--- src/rtl/alu_issue_ctrl.sv ---
// alu_issue_ctrl: two-port round-robin issue controller for a shared 8-bit
// combinational ALU. It grants one command at a time, drives the ALU from a
// command register, owns the NZCV flag register and returns a tagged response.
module alu_issue_ctrl #(
  parameter int DATA_W = 8,
  parameter int OP_W   = 4,
  parameter int CMD_W  = 2*DATA_W+OP_W+3
) (
  input  logic              clk,
  input  logic              reset,
  input  logic              req0_valid,
  output logic              req0_ready,
  input  logic [CMD_W-1:0]  req0_cmd,
  input  logic              req1_valid,
  output logic              req1_ready,
  input  logic [CMD_W-1:0]  req1_cmd,
  output logic [DATA_W-1:0] alu_a,
  output logic [DATA_W-1:0] alu_b,
  output logic [OP_W-1:0]   alu_control,
  output logic              alu_cond_is_zero,
  output logic              alu_cond_is_negative,
  output logic              alu_cond_is_overflow,
  output logic              alu_cond_is_always,
  output logic              alu_cond_update,
  output logic [3:0]        alu_inst_conds,
  input  logic [DATA_W-1:0] alu_out,
  input  logic [3:0]        alu_flags,
  input  logic              alu_cpsr_write,
  input  logic              alu_cond_satisfy,
  output logic              rsp_valid,
  input  logic              rsp_ready,
  output logic              rsp_id,
  output logic [DATA_W-1:0] rsp_data,
  output logic              rsp_executed,
  output logic              rsp_err,
  output logic [3:0]        cpsr_nzcv
);

  typedef enum logic [1:0] {IDLE, EXEC, RESP} state_t;

  // Command field positions, MSB first: {upd, cond_sel, op, a, b}
  localparam int B_LO    = 0;
  localparam int A_LO    = DATA_W;
  localparam int OP_LO   = 2*DATA_W;
  localparam int COND_LO = 2*DATA_W+OP_W;
  localparam int UPD_BIT = CMD_W-1;

  state_t                    state_q, state_d;
  logic [CMD_W-1:0]          cmd_q, cmd_d;
  logic                      id_q, id_d;
  logic                      last_q, last_d;
  logic [3:0]                flags_q, flags_d;
  logic                      rsp_valid_q, rsp_valid_d;
  logic [DATA_W-1:0]         rsp_data_q, rsp_data_d;
  logic                      rsp_exec_q, rsp_exec_d;
  logic                      rsp_err_q, rsp_err_d;

  logic [1:0]                req_valid;
  logic [1:0][CMD_W-1:0]     req_cmd;
  logic [1:0]                ready;
  logic                      gnt_id;
  logic [1:0]                cond_sel;
  logic [OP_W-1:0]           op;
  logic                      op_illegal;

  assign req_valid = {req1_valid, req0_valid};
  assign req_cmd   = {req1_cmd, req0_cmd};
  assign req0_ready = ready[0];
  assign req1_ready = ready[1];

  // ALU is driven straight from the command register in every state
  assign op          = cmd_q[OP_LO +: OP_W];
  assign cond_sel    = cmd_q[COND_LO +: 2];
  assign alu_a       = cmd_q[A_LO +: DATA_W];
  assign alu_b       = cmd_q[B_LO +: DATA_W];
  assign alu_control = op;
  assign alu_cond_update      = cmd_q[UPD_BIT];
  assign alu_cond_is_always   = (cond_sel == 2'b00);
  assign alu_cond_is_zero     = (cond_sel == 2'b01);
  assign alu_cond_is_negative = (cond_sel == 2'b10);
  assign alu_cond_is_overflow = (cond_sel == 2'b11);
  assign alu_inst_conds = flags_q;
  assign cpsr_nzcv      = flags_q;

  // Opcodes 1100..1111 are illegal
  assign op_illegal = (op[OP_W-1 -: 2] == 2'b11);

  // On contention the port that did not win last time goes next
  assign gnt_id = (&req_valid) ? ~last_q : req_valid[1];

  assign rsp_valid    = rsp_valid_q;
  assign rsp_id       = id_q;
  assign rsp_data     = rsp_data_q;
  assign rsp_executed = rsp_exec_q;
  assign rsp_err      = rsp_err_q;

  // Next-state, grant and response capture
  always_comb begin
    state_d     = state_q;
    cmd_d       = cmd_q;
    id_d        = id_q;
    last_d      = last_q;
    flags_d     = flags_q;
    rsp_valid_d = rsp_valid_q;
    rsp_data_d  = rsp_data_q;
    rsp_exec_d  = rsp_exec_q;
    rsp_err_d   = rsp_err_q;
    ready       = 2'b00;
    case (state_q)
      IDLE: begin
        if (|req_valid) begin
          ready[gnt_id] = 1'b1;
          cmd_d   = req_cmd[gnt_id];
          id_d    = gnt_id;
          last_d  = gnt_id;
          state_d = EXEC;
        end
      end
      EXEC: begin
        rsp_valid_d = 1'b1;
        state_d     = RESP;
        if (op_illegal) begin
          rsp_err_d  = 1'b1;
          rsp_exec_d = 1'b0;
          rsp_data_d = '0;
        end else begin
          rsp_err_d  = 1'b0;
          rsp_exec_d = alu_cond_satisfy;
          rsp_data_d = alu_cond_satisfy ? alu_out : '0;
          if (alu_cond_satisfy && alu_cpsr_write) flags_d = alu_flags;
        end
      end
      RESP: begin
        if (rsp_ready) begin
          rsp_valid_d = 1'b0;
          state_d     = IDLE;
        end
      end
      default: state_d = IDLE;
    endcase
  end

  // State registers; reset aborts any op in flight and clears the flags
  always_ff @(posedge clk) begin
    if (reset) begin
      state_q     <= IDLE;
      cmd_q       <= '0;
      id_q        <= 1'b0;
      last_q      <= 1'b1;
      flags_q     <= 4'b0000;
      rsp_valid_q <= 1'b0;
      rsp_data_q  <= '0;
      rsp_exec_q  <= 1'b0;
      rsp_err_q   <= 1'b0;
    end else begin
      state_q     <= state_d;
      cmd_q       <= cmd_d;
      id_q        <= id_d;
      last_q      <= last_d;
      flags_q     <= flags_d;
      rsp_valid_q <= rsp_valid_d;
      rsp_data_q  <= rsp_data_d;
      rsp_exec_q  <= rsp_exec_d;
      rsp_err_q   <= rsp_err_d;
    end
  end

endmodule
--- config.mk ---
export PLATFORM = ihp-sg13g2
export DESIGN_NAME = alu_issue_ctrl
export DESIGN_NICKNAME = d
export VERILOG_FILES = /design/src/rtl/alu_issue_ctrl.sv
export SDC_FILE = /design/constraint.sdc
export NUM_CORES = 1
export LEC_CHECK = 0
export BUFFER_PORTS_ARGS = -buffer_cell sg13g2_buf_4
export CAP_MARGIN = 30
export CELL_PAD_IN_SITES_DETAIL_PLACEMENT = 1
export CELL_PAD_IN_SITES_GLOBAL_PLACEMENT = 1
export CORE_ASPECT_RATIO = 1.2
export CORE_MARGIN = 35
export CORE_UTILIZATION = 35
export CTS_CLUSTER_DIAMETER = 50
export DETAILED_ROUTE_END_ITERATION = 12
export GPL_ROUTABILITY_DRIVEN = 1
export HOLD_SLACK_MARGIN = 0.15
export PLACE_DENSITY_LB_ADDON = 0.1
export SLEW_MARGIN = 40
export SYNTH_ARGS = -nofsm -noshare
export SYNTH_HDL_FRONTEND = slang
export SYNTH_SLANG_ARGS = --single-unit
--- constraint.sdc ---
create_clock -name clk -period 1.23 [get_ports clk]
set_input_delay 0.123 -clock clk [delete_from_list [all_inputs] [get_ports clk]]
set_output_delay 0.123 -clock clk [all_outputs]
set_load 0.05 [all_outputs]
[Word-level counts from Yosys, hierarchy flattened]
Cells that the tools add are included.
Operators by class
  magnitude comparators: 2
  reduce and logical (&&, ||, !) cells: 11
  eq/ne operators: 8
  bitwise logic cells: 2
  multiplexer cells: 16
Operators by type and width (count)
  23-bit 2-to-1 mux: 2
  8-bit 2-to-1 mux: 2
  2-bit == test, second input constant: 4
  2-bit 2-to-1 mux: 4
  2-bit AND reduction: 4
  2-bit case mux with 3 select lines: 1
  1-bit 2-to-1 mux: 5
  2-bit by 1-bit == test with 1-bit output, second input constant: 2
  2-bit logical NOT: 2
  2-bit inequality test, second input constant: 2
  3-bit AND reduction: 1
  1-bit logical AND: 2
  1-bit by 2-bit < comparator with 1-bit output, second input constant: 1
  1-bit NOT: 2
  1-bit case mux with 2 select lines: 1
  2-bit nonzero test: 1
  2-bit OR reduction: 1
  1-bit demux with 1-bit select: 1
  1-bit greater-or-equal comparator, second input constant: 1
Word-level totals
  bits in registers: 42

[Longest topological paths before layout]
Gate-level depths: netlist of the first run.
  depth after elaboration: 8
  depth in mapped cells: 6
  mapped depth without buffers: 4

[Least setup slack after synthesis of the first run]
OpenSTA, ideal clock, no wires.
  kind: register to register
  start: register state_q[1]
  end: register flags_q[0], in the netlist alu_inst_conds[0]
  arrival time: 753 ps
  path buffers: 0
  path slack: 355 ps
  stages on the path, launching flop included: 5
  cells stage by stage: dfrbpq_1 -> nand2b_2 -> nor3_2 -> mux2_1 -> nor2b_1
On the way
  longest elaborated chain between the ends: 2
Ends and longest elaborated chain
  start: declaration: RTL line 48  | state_t state_q, state_d;
  start signal: assignment: RTL line 156  | state_q <= state_d;
  2-bit by 1-bit == test with 1-bit output: RTL line 109  | case (state_q)
  3-bit AND reduction (no source line)
  end signal: assignment: RTL line 160  | flags_q <= flags_d;
  end: declaration: RTL line 52  | logic [3:0] flags_q, flags_d;
No other way between the ends.
A chain may end at the register's enable or synchronous reset.

[Final worst setup path of the first run]
  start: register state_q[0]
  end: output port req0_ready
On the way
  longest elaborated chain between the ends: 2
Ends and longest elaborated chain
  2-bit logical NOT: RTL line 109
  2-bit 2-to-1 mux: RTL line 109
  end: declaration: RTL line 12  | output logic req0_ready,
No other way between the ends.

==> out/qor.yml, run 1 <==
cts:
  worstSkewPairLatency_ps: 230
  cts_tree: "done"
  clock_path_buffers: 2
  cts-root-buf: "buf_4"
  clk_pin_slew_worst_paths_ps: 50
  numCtsBuffers: 9
  htreeDepth: 3
  cts_sinks: 42
timing:
  drv_fanout: 0
  skew_ps: 4.578
  max_freq_ghz: 0.8661
  period_minus_slack_ps: 1155
  hold_viol_final: 0
  finalSetupViolCount: 0
  rsz0062_at_grt: "false"
  slew_violations: 0
  slew_headroom_pct: 88.85
  tns_ps: 0
  tightest_slew_ps: 279.7
  period_share_pct: 93.87
  worst_slack_ps: 75.45
power:
  ir_drop_mv: 13.61
  powerDensity_nw_per_um2: 524.7
  p_leak_nw: 223.0
logic_synthesis:
  yosysTopAreaCell: "dfrbpq_1"
  synth.distinct_cells: 19
  synth_area_leaders: "dfrbpq_1 57%, a22oi_1 9.3%, a21oi_1 7.0%"
  synth_cells: 208
  ys_seq_elements: 42
  synth_warnings: 1
  synthDominantCellAreaShare_pct: 56.80
  ys_seq_area_share_pct: 56.80
  syn_area_um2: 3623
  avgSynthCellArea_um2: 17.42
floorplan:
  die_h_um: 181.5
  die-area_um2: 29560
  tapCellCount: 0
  io_pins: 112
  core_area_um2: 9805
  die_x_um: 162.9
  num_rows: 28
  initial_core_util_pct: 36.95
route:
  drt-total-wl_um: 13060
  via_per_inst: 4.950
  ant_nets: 0
  remaining_drc_errors: 0
  dr.pass1.iters: 4
  drt_iter0_drc: 80
  vias: 2074
  avgRoutedWirePerCell_um: 31.16
grt:
  grt_pass1_vias: 2297
  grtUsagemetal2_pct: 16.31
  grt_pass1_wl_um: 18680
  grt_util_all_layers_pct: 5.934
  grt_max_degree: 9
  antenna_found_initial: 0
  use_metal3_pct: 8.226
  globalRouteOverflowTotal: 0
  grt-busiest-layer: "Metal2"
  grtUsagemetal4_pct: 0
critical_path:
  arrival_ps: 1030
  cp-end-kind: "primary output"
  setup.worst_path.class: "reg2out"
  critPathLaunchType: "register"
  critPathMaxFanout: 8
  required_ps: 1110
place:
  dp_hpwl_um: 9595
  place_ws_ps: 175.1
  io_buffers: 111
  gp_congestion: 0.5224
final_layout:
  drive_gt1_share_pct: 32.22
  syn_to_final_growth_pct: 81.12
  n_antenna_cell: 0
  nNetsFinal: 480
  fillCellCount: 616
flow_run:
  drv_cap: 0
run_status:
  status: "finished clean"
hold_path:
  hold_path.class: "in2reg"
## per-stage QoR
| step | power, mW | cells | area [um2] | hold slack (ps) | util [%] |
|---|---|---|---|---|---|
| 2_1_floorplan | 2.424 | 249 | 3921 | 228.8 | - |
| 5_1_grt | 3.575 | 419 | 6563 | 173.9 | 66.93 |
| 6_report | 3.443 | 419 | 6563 | 187.7 | 66.93 |
| 3_5_place_dp | 2.718 | 342 | 5378 | 284.7 | 54.85 |
| 4_1_cts | 3.449 | 416 | 6519 | 153.5 | 66.49 |
| 3_3_place_gp | 2.709 | 342 | 5378 | 284.4 | 54.85 |
## sequential cells by signal, indices dropped and copies added (netlist names)
name,flops
cmd_q,23
rsp_data,8
alu_inst_conds,4
state_q,2
last_q,1
rsp_err,1
rsp_executed,1
rsp_id,1
rsp_valid,1
## repair_timing
item	CTS	global route
gates resized for setup	3	3
cloned	0	0
hold endpoints to repair	37	1
hold buffers	59	1
setup endpoints to repair	2	2
pin swaps	1	2
setup buffers	0	2
## cell families (layout without fill, tap and decap cells)
kind of cell / count (synthesis) / count (layout) / share of synthesized area [%]
compound gates: 61 / 61 / 16.80
buf+inv: 40 / 210 / 10.42
flops: 42 / 42 / 56.80
mux: 4 / 4 / 2.004
other cells: 1 / 42 / 0.2004
simple gates: 60 / 60 / 13.78
## metal layers
metal	share of wire (%)	wire [um]
Metal5	0	0
Metal4	0.70	92
Metal3	37	4892
Metal2	62	8073
## synthesized netlist by cell type
cell and instances:
buf_1 30, and2_1 2, a22oi_1 31, nor2b_1 8, dfrbpq_1 42, buf_2 4
buf_8 5, mux2_1 4, o21ai_1 2, a21oi_1 28, nor2_1 13, nand2b_2 1
nor3_2 2, and3_1 2, inv_1 1, nor3_1 1, nand2b_1 4, tiehi 1
nand2_1 27
## power breakdown
group | internal [mW] | total (mW) | switching (mW)
Combinational | 0.415 | 0.829 | 0.414
Clock | 0.284 | 0.603 | 0.320
Sequential | 1.97 | 2.01 | 0.0440
Total | 2.67 | 3.44 | 0.777
## cells in the final DEF, fill, tap and decap left out
| cell | instances |
|---|---|
| a22oi_1 | 31 |
| buf_4 | 120 |
| nand2b_2 | 1 |
| a21oi_1 | 28 |
| nor2b_1 | 8 |
| buf_1 | 14 |
| tiehi | 42 |
| inv_1 | 7 |
| buf_8 | 5 |
| nor3_2 | 2 |
| and2_1 | 2 |
| nor3_1 | 1 |
| dfrbpq_1 | 42 |
| buf_2 | 4 |
| nor2_2 | 1 |
| nor2_1 | 12 |
| nand2b_1 | 4 |
| and3_2 | 2 |
| nand2_1 | 27 |
| o21ai_1 | 2 |
| mux2_1 | 4 |
| dlygate4sd3_1 | 60 |
## area by class of cell
cell class | count | area, um2 | area share (%)
repair buffers | 194 | 2847 | 43.38
flip-flops and latches | 42 | 2058 | 31.35
multi-input cells | 125 | 1185 | 18.05
tie cells | 42 | 304.8 | 4.645
clock buffers | 9 | 130.6 | 1.991
clock inverters | 6 | 32.66 | 0.4977
inverters | 1 | 5.443 | 0.08294
## worst max-delay path, cell delays in order, from the launching register on
cell	delay, ps
dfrbpq_1	220
nor2_2	90
and3_2	190
buf_8	100
buf_8	80
buf_4	120
## final timing paths
check / endpoint / slack, ps / cells past startpoint / startpoint
max: req0_ready / 80 / 5 / state_q[0]$_SDFFE_PP0P_
min: cmd_q[22]$_SDFFE_PP0P_ / 190 / 3 / req1_cmd[22]
max reg2reg: cmd_q[7]$_SDFFE_PP0P_ / 180 / 6 / state_q[0]$_SDFFE_PP0P_
min reg2reg: rsp_err$_SDFFE_PP0P_ / 320 / 2 / rsp_err$_SDFFE_PP0P_
Power figures use the tool's default switching activity.
==> inputs of run 2 (changes only) <==
ABC_AREA = 1   (was unset)
CORE_UTILIZATION = 36   (was 35)
SKIP_CTS_REPAIR_TIMING = 1   (was unset)
==> run 2 against run 1 <==
Effect of this change: combinational power down 6.3%; clock power is 0.8% lower; via count increased by 7.7%; design area fell by 2.8%; cell count is 12% higher; synthesized cell count grew 42%; fmax is 1.2% higher; routed wire length down 4.9%.
==> out/qor.yml, run 2 <==
run_status:
  status: "finished clean"  # unchanged
timing:
  slew_headroom_pct: 90.27  # was 88.85%
  period_minus_slack_ps: 1141  # was 1155 ps
  tightest_slew_ps: 243.9  # was 279.7 ps
  max_freq_ghz: 0.8761  # was 0.8661 GHz
  slew_violations: 0  # unchanged
  skew_ps: 3.273  # was 4.578 ps
  period_share_pct: 92.79  # was 93.87%
  hold_viol_final: 0  # unchanged
  drv_fanout: 0  # unchanged
  rsz0062_at_grt: "false"  # unchanged
  finalSetupViolCount: 0  # unchanged
  tns_ps: 0  # unchanged
  worst_slack_ps: 88.62  # was 75.45 ps
power:
  power_switching_share_pct: 23.67  # was 22.57%
  pwr-share-clk_pct: 17.7  # was 17.5%
  p_leak_nw: 293.6  # was 223.0 nW
  ir_drop_mv: 4.107  # was 13.61 mV
  powerDensity_nw_per_um2: 531.2  # was 524.7 nW/um2
  p_sw_mw: 0.8024  # was 0.7773 mW
  p_seq_share_pct: 59.4  # was 58.4%
  intPower_mw: 2.587  # was 2.666 mW
  comb_power_share_pct: 22.9  # was 24.1%
critical_path:
  critPathLaunchType: "register"  # unchanged
  cp-end-kind: "primary output"  # unchanged
  setup.worst_path.class: "reg2out"  # unchanged
  required_ps: 1110  # about the same
  arrival_ps: 1020  # was 1030 ps
  r2r_slack_ps: 160  # was 180 ps
  cpMostUsedCell: "nor2_1"  # was buf_8
  crit_slowest_cell: "dfrbpq_1"  # unchanged
  reg2reg_depth: 7  # was 6
  r2r_start: "state_q[1]$_SDFFE_PP0P_"  # was state_q[0]$_SDFFE_PP0P_
  path_cells: "nor2_1 -> o21ai_1 -> buf_1 -> nor2_1 -> buf_4"  # was nor2_2 -> and3_2 -> buf_8 -> buf_8 -> buf_4
  critPathMaxFanout: 4  # was 8
  timing.rr.end: "cmd_q[18]$_SDFFE_PP0P_"  # was cmd_q[7]$_SDFFE_PP0P_
  crit_path_max_incr_delay_ps: 210  # was 220 ps
grt:
  antenna_found_initial: 0  # unchanged
  globalRouteOverflowTotal: 0  # unchanged
  grt_pass1_vias: 2405  # was 2297
  grt_pass1_wl_um: 17900  # was 18680 um
  grt_max_degree: 9  # unchanged
  grt_util_all_layers_pct: 5.163  # was 5.934%
logic_synthesis:
  synth_ff_type: "dfrbpq_1"  # unchanged
  synth_warnings: 1  # unchanged
  ys_seq_area_share_pct: 49.20  # was 56.80%
  yosysTopAreaCell: "dfrbpq_1"  # unchanged
  ys_seq_elements: 42  # unchanged
  synth_area_leaders: "dfrbpq_1 49%, nand2_1 17%, a21oi_1 5.9%"  # was dfrbpq_1 57%, a22oi_1 9.3%, a21oi_1 7.0%
  yosys-top-cells-count: "96 x nand2_1, 42 x dfrbpq_1, 31 x buf_1"  # was 42 x dfrbpq_1, 31 x a22oi_1, 30 x buf_1
  synthDominantCellAreaShare_pct: 49.20  # was 56.80%
  avgSynthCellArea_um2: 14.13  # was 17.42 um2
  syn_area_um2: 4182  # was 3623 um2
  synth.distinct_cells: 19  # unchanged
  synth_most_common_cell: "nand2_1"  # was dfrbpq_1
  synth_cells: 296  # was 208
floorplan:
  die_x_um: 168.4  # was 162.9 um
  tapCellCount: 0  # unchanged
  core_area_um2: 11100  # was 9805 um2
  num_rows: 30  # was 28
  io_pins: 112  # unchanged
  die-area_um2: 31670  # was 29560 um2
  die_h_um: 188.1  # was 181.5 um
  initial_core_util_pct: 37.66  # was 36.95%
cts:
  htreeDepth: 3  # unchanged
  cts_tree: "done"  # unchanged
  worstSkewPairLatency_ps: 220  # was 230 ps
  clock_path_buffers: 2  # unchanged
  numCtsBuffers: 9  # unchanged
  cts-root-buf: "buf_4"  # unchanged
  clk_pin_slew_worst_paths_ps: 50  # about the same
  cts_sinks: 42  # unchanged
hold_path:
  hold_path.startpoint: "req0_cmd[3]"  # was req1_cmd[22]
  min_path_cells: 5  # was 3
  hold_path.class: "in2reg"  # unchanged
  min_to: "cmd_q[3]$_SDFFE_PP0P_"  # was cmd_q[22]$_SDFFE_PP0P_
final_layout:
  syn_to_final_growth_pct: 52.58  # was 81.12%
  nNetsFinal: 529  # was 480
  final_common_cell: "buf_4"  # unchanged
  largest_register_ffs: 23  # unchanged
  fin_area_um2: 6381  # was 6563 um2
  final_cell_mix: "120 x buf_4, 96 x nand2_1, 42 x dfrbpq_1, 42 x tiehi, 27 x a21oi_1"  # was 120 x buf_4, 60 x dlygate4sd3_1, 42 x dfrbpq_1, 42 x tiehi, 31 x a22oi_1
  drive_gt1_share_pct: 30.13  # was 32.22%
  instances_no_fill: 468  # was 419
  largest_register: "cmd_q"  # unchanged
  n_antenna_cell: 0  # unchanged
route:
  remaining_drc_errors: 0  # unchanged
  drt-total-wl_um: 12410  # was 13060 um
  vias: 2234  # was 2074
  avgRoutedWirePerCell_um: 26.53  # was 31.16 um
  via_per_inst: 4.774  # was 4.950
  wl_metal2_um: 6824  # was 8073 um
  ant_nets: 0  # unchanged
  drt_iter0_drc: 71  # was 80
  wl_metal4_um: 83  # was 92 um
  wl_metal3_um: 5506  # was 4892 um
  dr.pass1.iters: 4  # unchanged
flow_run:
  drv_cap: 0  # unchanged
place:
  dpl_cell_area_um2: 5884  # was 5378 um2
  io_buffers: 111  # unchanged
  dp_hpwl_um: 10570  # was 9595 um
  dp_cells: 432  # was 342
  gp_congestion: 0.5384  # was 0.5224
  place_ws_ps: 165.3  # was 175.1 ps
run 2: critical path, delay by kind of cell (launching register included):
family | cells | cell delay (ps)
buffers and inverters | 2 | 270
flip-flops | 1 | 210
AND/OR/NAND/NOR | 2 | 200
AO/OA/AOI/OAI | 1 | 110
run 2: through the flow:
step	utilization, %	power [mW]	hold slack, ps
2_1_floorplan	-	2.495	247.3
3_3_place_gp	52.99	2.773	281.5
3_5_place_dp	52.99	2.785	282.0
4_1_cts	54.46	3.387	36.86
5_1_grt	57.47	3.549	151.9
6_report	57.47	3.390	151.8
run 2: how the worst max path moves through the flow:
| stage | from | end | slack (ps) | cells after the start |
|---|---|---|---|---|
| after floorplan | state_q[0]$_SDFFE_PP0P_ | req0_ready | 270 | 5 |
| final | state_q[1]$_SDFFE_PP0P_ | req0_ready | 90 | 5 |
| after global placement | req1_valid | cmd_q[18]$_SDFFE_PP0P_ | 210 | 6 |
| after CTS | state_q[1]$_SDFFE_PP0P_ | req0_ready | -20 | 5 |
| after global routing | state_q[1]$_SDFFE_PP0P_ | req0_ready | 2 | 5 |
| after detailed placement | req1_valid | cmd_q[18]$_SDFFE_PP0P_ | 170 | 6 |
run 2: cell families (layout without fill, tap and decap cells):
family | Yosys count | count (layout) | share of synthesized area (%)
buffers and inverters | 54 | 185 | 11.41
flip-flops | 42 | 42 | 49.20
other | 1 | 42 | 0.1735
AO/OA/AOI/OAI | 38 | 38 | 8.583
AND/OR/NAND/NOR | 161 | 161 | 30.63
run 2: area by class of cell:
cell class                      instances  area [um2]
Clock buffer                            9       130.6
Clock inverter                          6       32.66
Fill cell                             790        4723
Inverter                               13       83.46
Multi-Input combinational cell        199        1640
Sequential cell                        42        2058
Tie cell                               42       304.8
Timing Repair Buffer                  157        2132
run 2: routing by layer:
| metal | vias up | share of wire, % | global-route usage [%] |
|---|---|---|---|
| Metal1 | 1252 | - | - |
| Metal2 | 968 | 55 | 12.62 |
| Metal3 | 14 | 44 | 8.427 |
| Metal4 | 0 | 0.67 | 0 |
| Metal5 | - | 0 | 0 |
run 2: power groups by stage:
stage	sequential (mW)	clock (mW)	combinational, mW
final	2.01	0.598	0.777
after global routing	2.02	0.683	0.846
after detailed placement	2.04	0	0.746
after global placement	2.04	0	0.737
after CTS	2.02	0.623	0.748
after floorplan	2.07	0	0.425
==> inputs of run 3 (changes only) <==
BUFFER_PORTS_ARGS = -buffer_cell sg13g2_buf_2   (was -buffer_cell sg13g2_buf_4)
==> run 3 against run 2 <==
Effect of this change: global-route usage barely moved; worst hold slack got worse by 5.1 ps; setup slack improved by 50 ps; design area fell by 8.5%; first-iteration DRC count rose by 1.4%; cell count rose by 1.1%; highest routed layer unchanged.
==> out/qor.yml, run 3 (same netlist as run 2, synthesis figures left out) <==
route:
  dr.pass1.iters: 5  # was 4
  vias: 2248  # was 2234
  drt-total-wl_um: 12490  # was 12410 um
  ant_nets: 0  # unchanged
  drt_iter0_drc: 72  # was 71
  remaining_drc_errors: 0  # unchanged
  via_per_inst: 4.753  # was 4.774
  avgRoutedWirePerCell_um: 26.41  # was 26.53 um
final_layout:
  final_cell_mix: "114 x buf_2, 96 x nand2_1, 42 x dfrbpq_1, 42 x tiehi, 27 x a21oi_1"  # was 120 x buf_4, 96 x nand2_1, 42 x dfrbpq_1, 42 x tiehi, 27 x a21oi_1
  fin_util_pct: 52.58  # was 57.47%
  fin_area_um2: 5839  # was 6381 um2
  instances_no_fill: 473  # was 468
  nNetsFinal: 534  # was 529
  largest_register_ffs: 23  # unchanged
  fillCellCount: 822  # was 790
  drive_gt1_share_pct: 30.02  # was 30.13%
  syn_to_final_growth_pct: 39.61  # was 52.58%
  final_common_cell: "buf_2"  # was buf_4
  largest_register: "cmd_q"  # unchanged
  n_antenna_cell: 0  # unchanged
grt:
  antenna_found_initial: 0  # unchanged
  use_metal3_pct: 8.176  # was 8.427%
  grt_pass1_vias: 2378  # was 2405
  grt_util_all_layers_pct: 5.154  # was 5.163%
  grt-busiest-layer: "Metal2"  # unchanged
  grtUsagemetal2_pct: 12.90  # was 12.62%
  grtUsagemetal4_pct: 0  # unchanged
  grt_max_degree: 9  # unchanged
  grt_pass1_wl_um: 17550  # was 17900 um
  globalRouteOverflowTotal: 0  # unchanged
place:
  gp_congestion: 0.5372  # was 0.5384
  dpl_cell_area_um2: 5284  # was 5884 um2
  dp_hpwl_um: 10520  # was 10570 um
  dp_cells: 432  # unchanged
  place_ws_ps: 116.2  # was 165.3 ps
  io_buffers: 111  # unchanged
timing:
  period_share_pct: 88.75  # was 92.79%
  drv_fanout: 0  # unchanged
  skew_ps: 3.893  # was 3.273 ps
  finalSetupViolCount: 0  # unchanged
  tns_ps: 0  # unchanged
  rsz0062_at_grt: "false"  # unchanged
  hold_viol_final: 0  # unchanged
  slew_headroom_pct: 90.54  # was 90.27%
  worst_slack_ps: 138.4  # was 88.62 ps
  slew_violations: 0  # unchanged
  period_minus_slack_ps: 1092  # was 1141 ps
  max_freq_ghz: 0.9160  # was 0.8761 GHz
  holdWs_ps: 146.7  # was 151.8 ps
  tightest_slew_ps: 237.3  # was 243.9 ps
floorplan:
  num_rows: 30  # unchanged
  tapCellCount: 0  # unchanged
  die_h_um: 188.1  # unchanged
  die-area_um2: 31670  # unchanged
  initial_core_util_pct: 37.66  # unchanged
  io_pins: 112  # unchanged
  die_x_um: 168.4  # unchanged
  core_area_um2: 11100  # unchanged
critical_path:
  critPathMaxFanout: 5  # was 4
  critPathLaunchType: "register"  # unchanged
  cp-end-kind: "primary output"  # unchanged
  required_ps: 1110  # about the same
  setup.worst_path.class: "reg2out"  # unchanged
  arrival_ps: 970  # was 1020 ps
  r2r_slack_ps: 160  # about the same
run_status:
  status: "finished clean"  # unchanged
power:
  power_switching_share_pct: 24.33  # was 23.67%
  intPower_mw: 2.506  # was 2.587 mW
  pwr-share-clk_pct: 18.3  # was 17.7%
  ir_drop_mv: 4.021  # was 4.107 mV
  comb_power_share_pct: 21.0  # was 22.9%
  p_sw_mw: 0.8058  # was 0.8024 mW
  p_seq_share_pct: 60.8  # was 59.4%
  powerDensity_nw_per_um2: 567.2  # was 531.2 nW/um2
  power_mw: 3.312  # was 3.390 mW
  p_leak_nw: 312.8  # was 293.6 nW
cts:
  worstSkewPairLatency_ps: 230  # was 220 ps
  cts-root-buf: "buf_4"  # unchanged
  htreeDepth: 3  # unchanged
  clk_pin_slew_worst_paths_ps: 50  # about the same
  cts_sinks: 42  # unchanged
  clock_path_buffers: 2  # unchanged
  numCtsBuffers: 9  # unchanged
  cts_tree: "done"  # unchanged
hold_path:
  hold_path.class: "in2reg"  # unchanged
flow_run:
  drv_cap: 0  # unchanged
run 3: changes by cell type in the layout (fill, tap and decap cells not counted), sizes merged:
cell | previous run | this run
buf | 146 | 149
dlygate4sd3 | 20 | 22
run 3: power groups by stage:
stage | Clock (mW) | Sequential [mW] | Combinational [mW]
after floorplan | 0 | 2.07 | 0.425
after global placement | 0 | 2.03 | 0.646
after detailed placement | 0 | 2.04 | 0.655
after CTS | 0.626 | 2.01 | 0.656
after global routing | 0.683 | 2.02 | 0.762
final | 0.605 | 2.01 | 0.695
run 3: worst paths after layout:
kind / startpoint / endpoint / cells past startpoint
max: state_q[0]$_SDFFE_PP0P_ / req0_ready / 4
min: req0_cmd[8] / cmd_q[8]$_SDFFE_PP0P_ / 5
max reg2reg: state_q[0]$_SDFFE_PP0P_ / cmd_q[2]$_SDFFE_PP0P_ / 7
min reg2reg: cmd_q[11]$_SDFFE_PP0P_ / cmd_q[11]$_SDFFE_PP0P_ / 2
run 3: area by class of cell:
cell class,instances,area [um2],share of cell area [%]
clock buffer,9,130.6,2.237
clock inverter,6,32.66,0.5594
inverter,13,83.46,1.429
multi-input combinational,199,1640,28.09
sequential,42,2058,35.24
tie,42,304.8,5.221
timing repair buffer,162,1589,27.22
run 3: metal layers:
metal	vias to the layer above	share of wire (%)	wire, um
Metal1	1260	-	-
Metal2	977	56	7013
Metal3	11	43	5433
Metal4	0	0.37	46
Metal5	-	0	0
run 3: critical path, cell delays in order (launching register included):
cell      delay, ps
dfrbpq_1        200
nor2_1          120
o21ai_1         150
nor2_1           90
buf_2           180
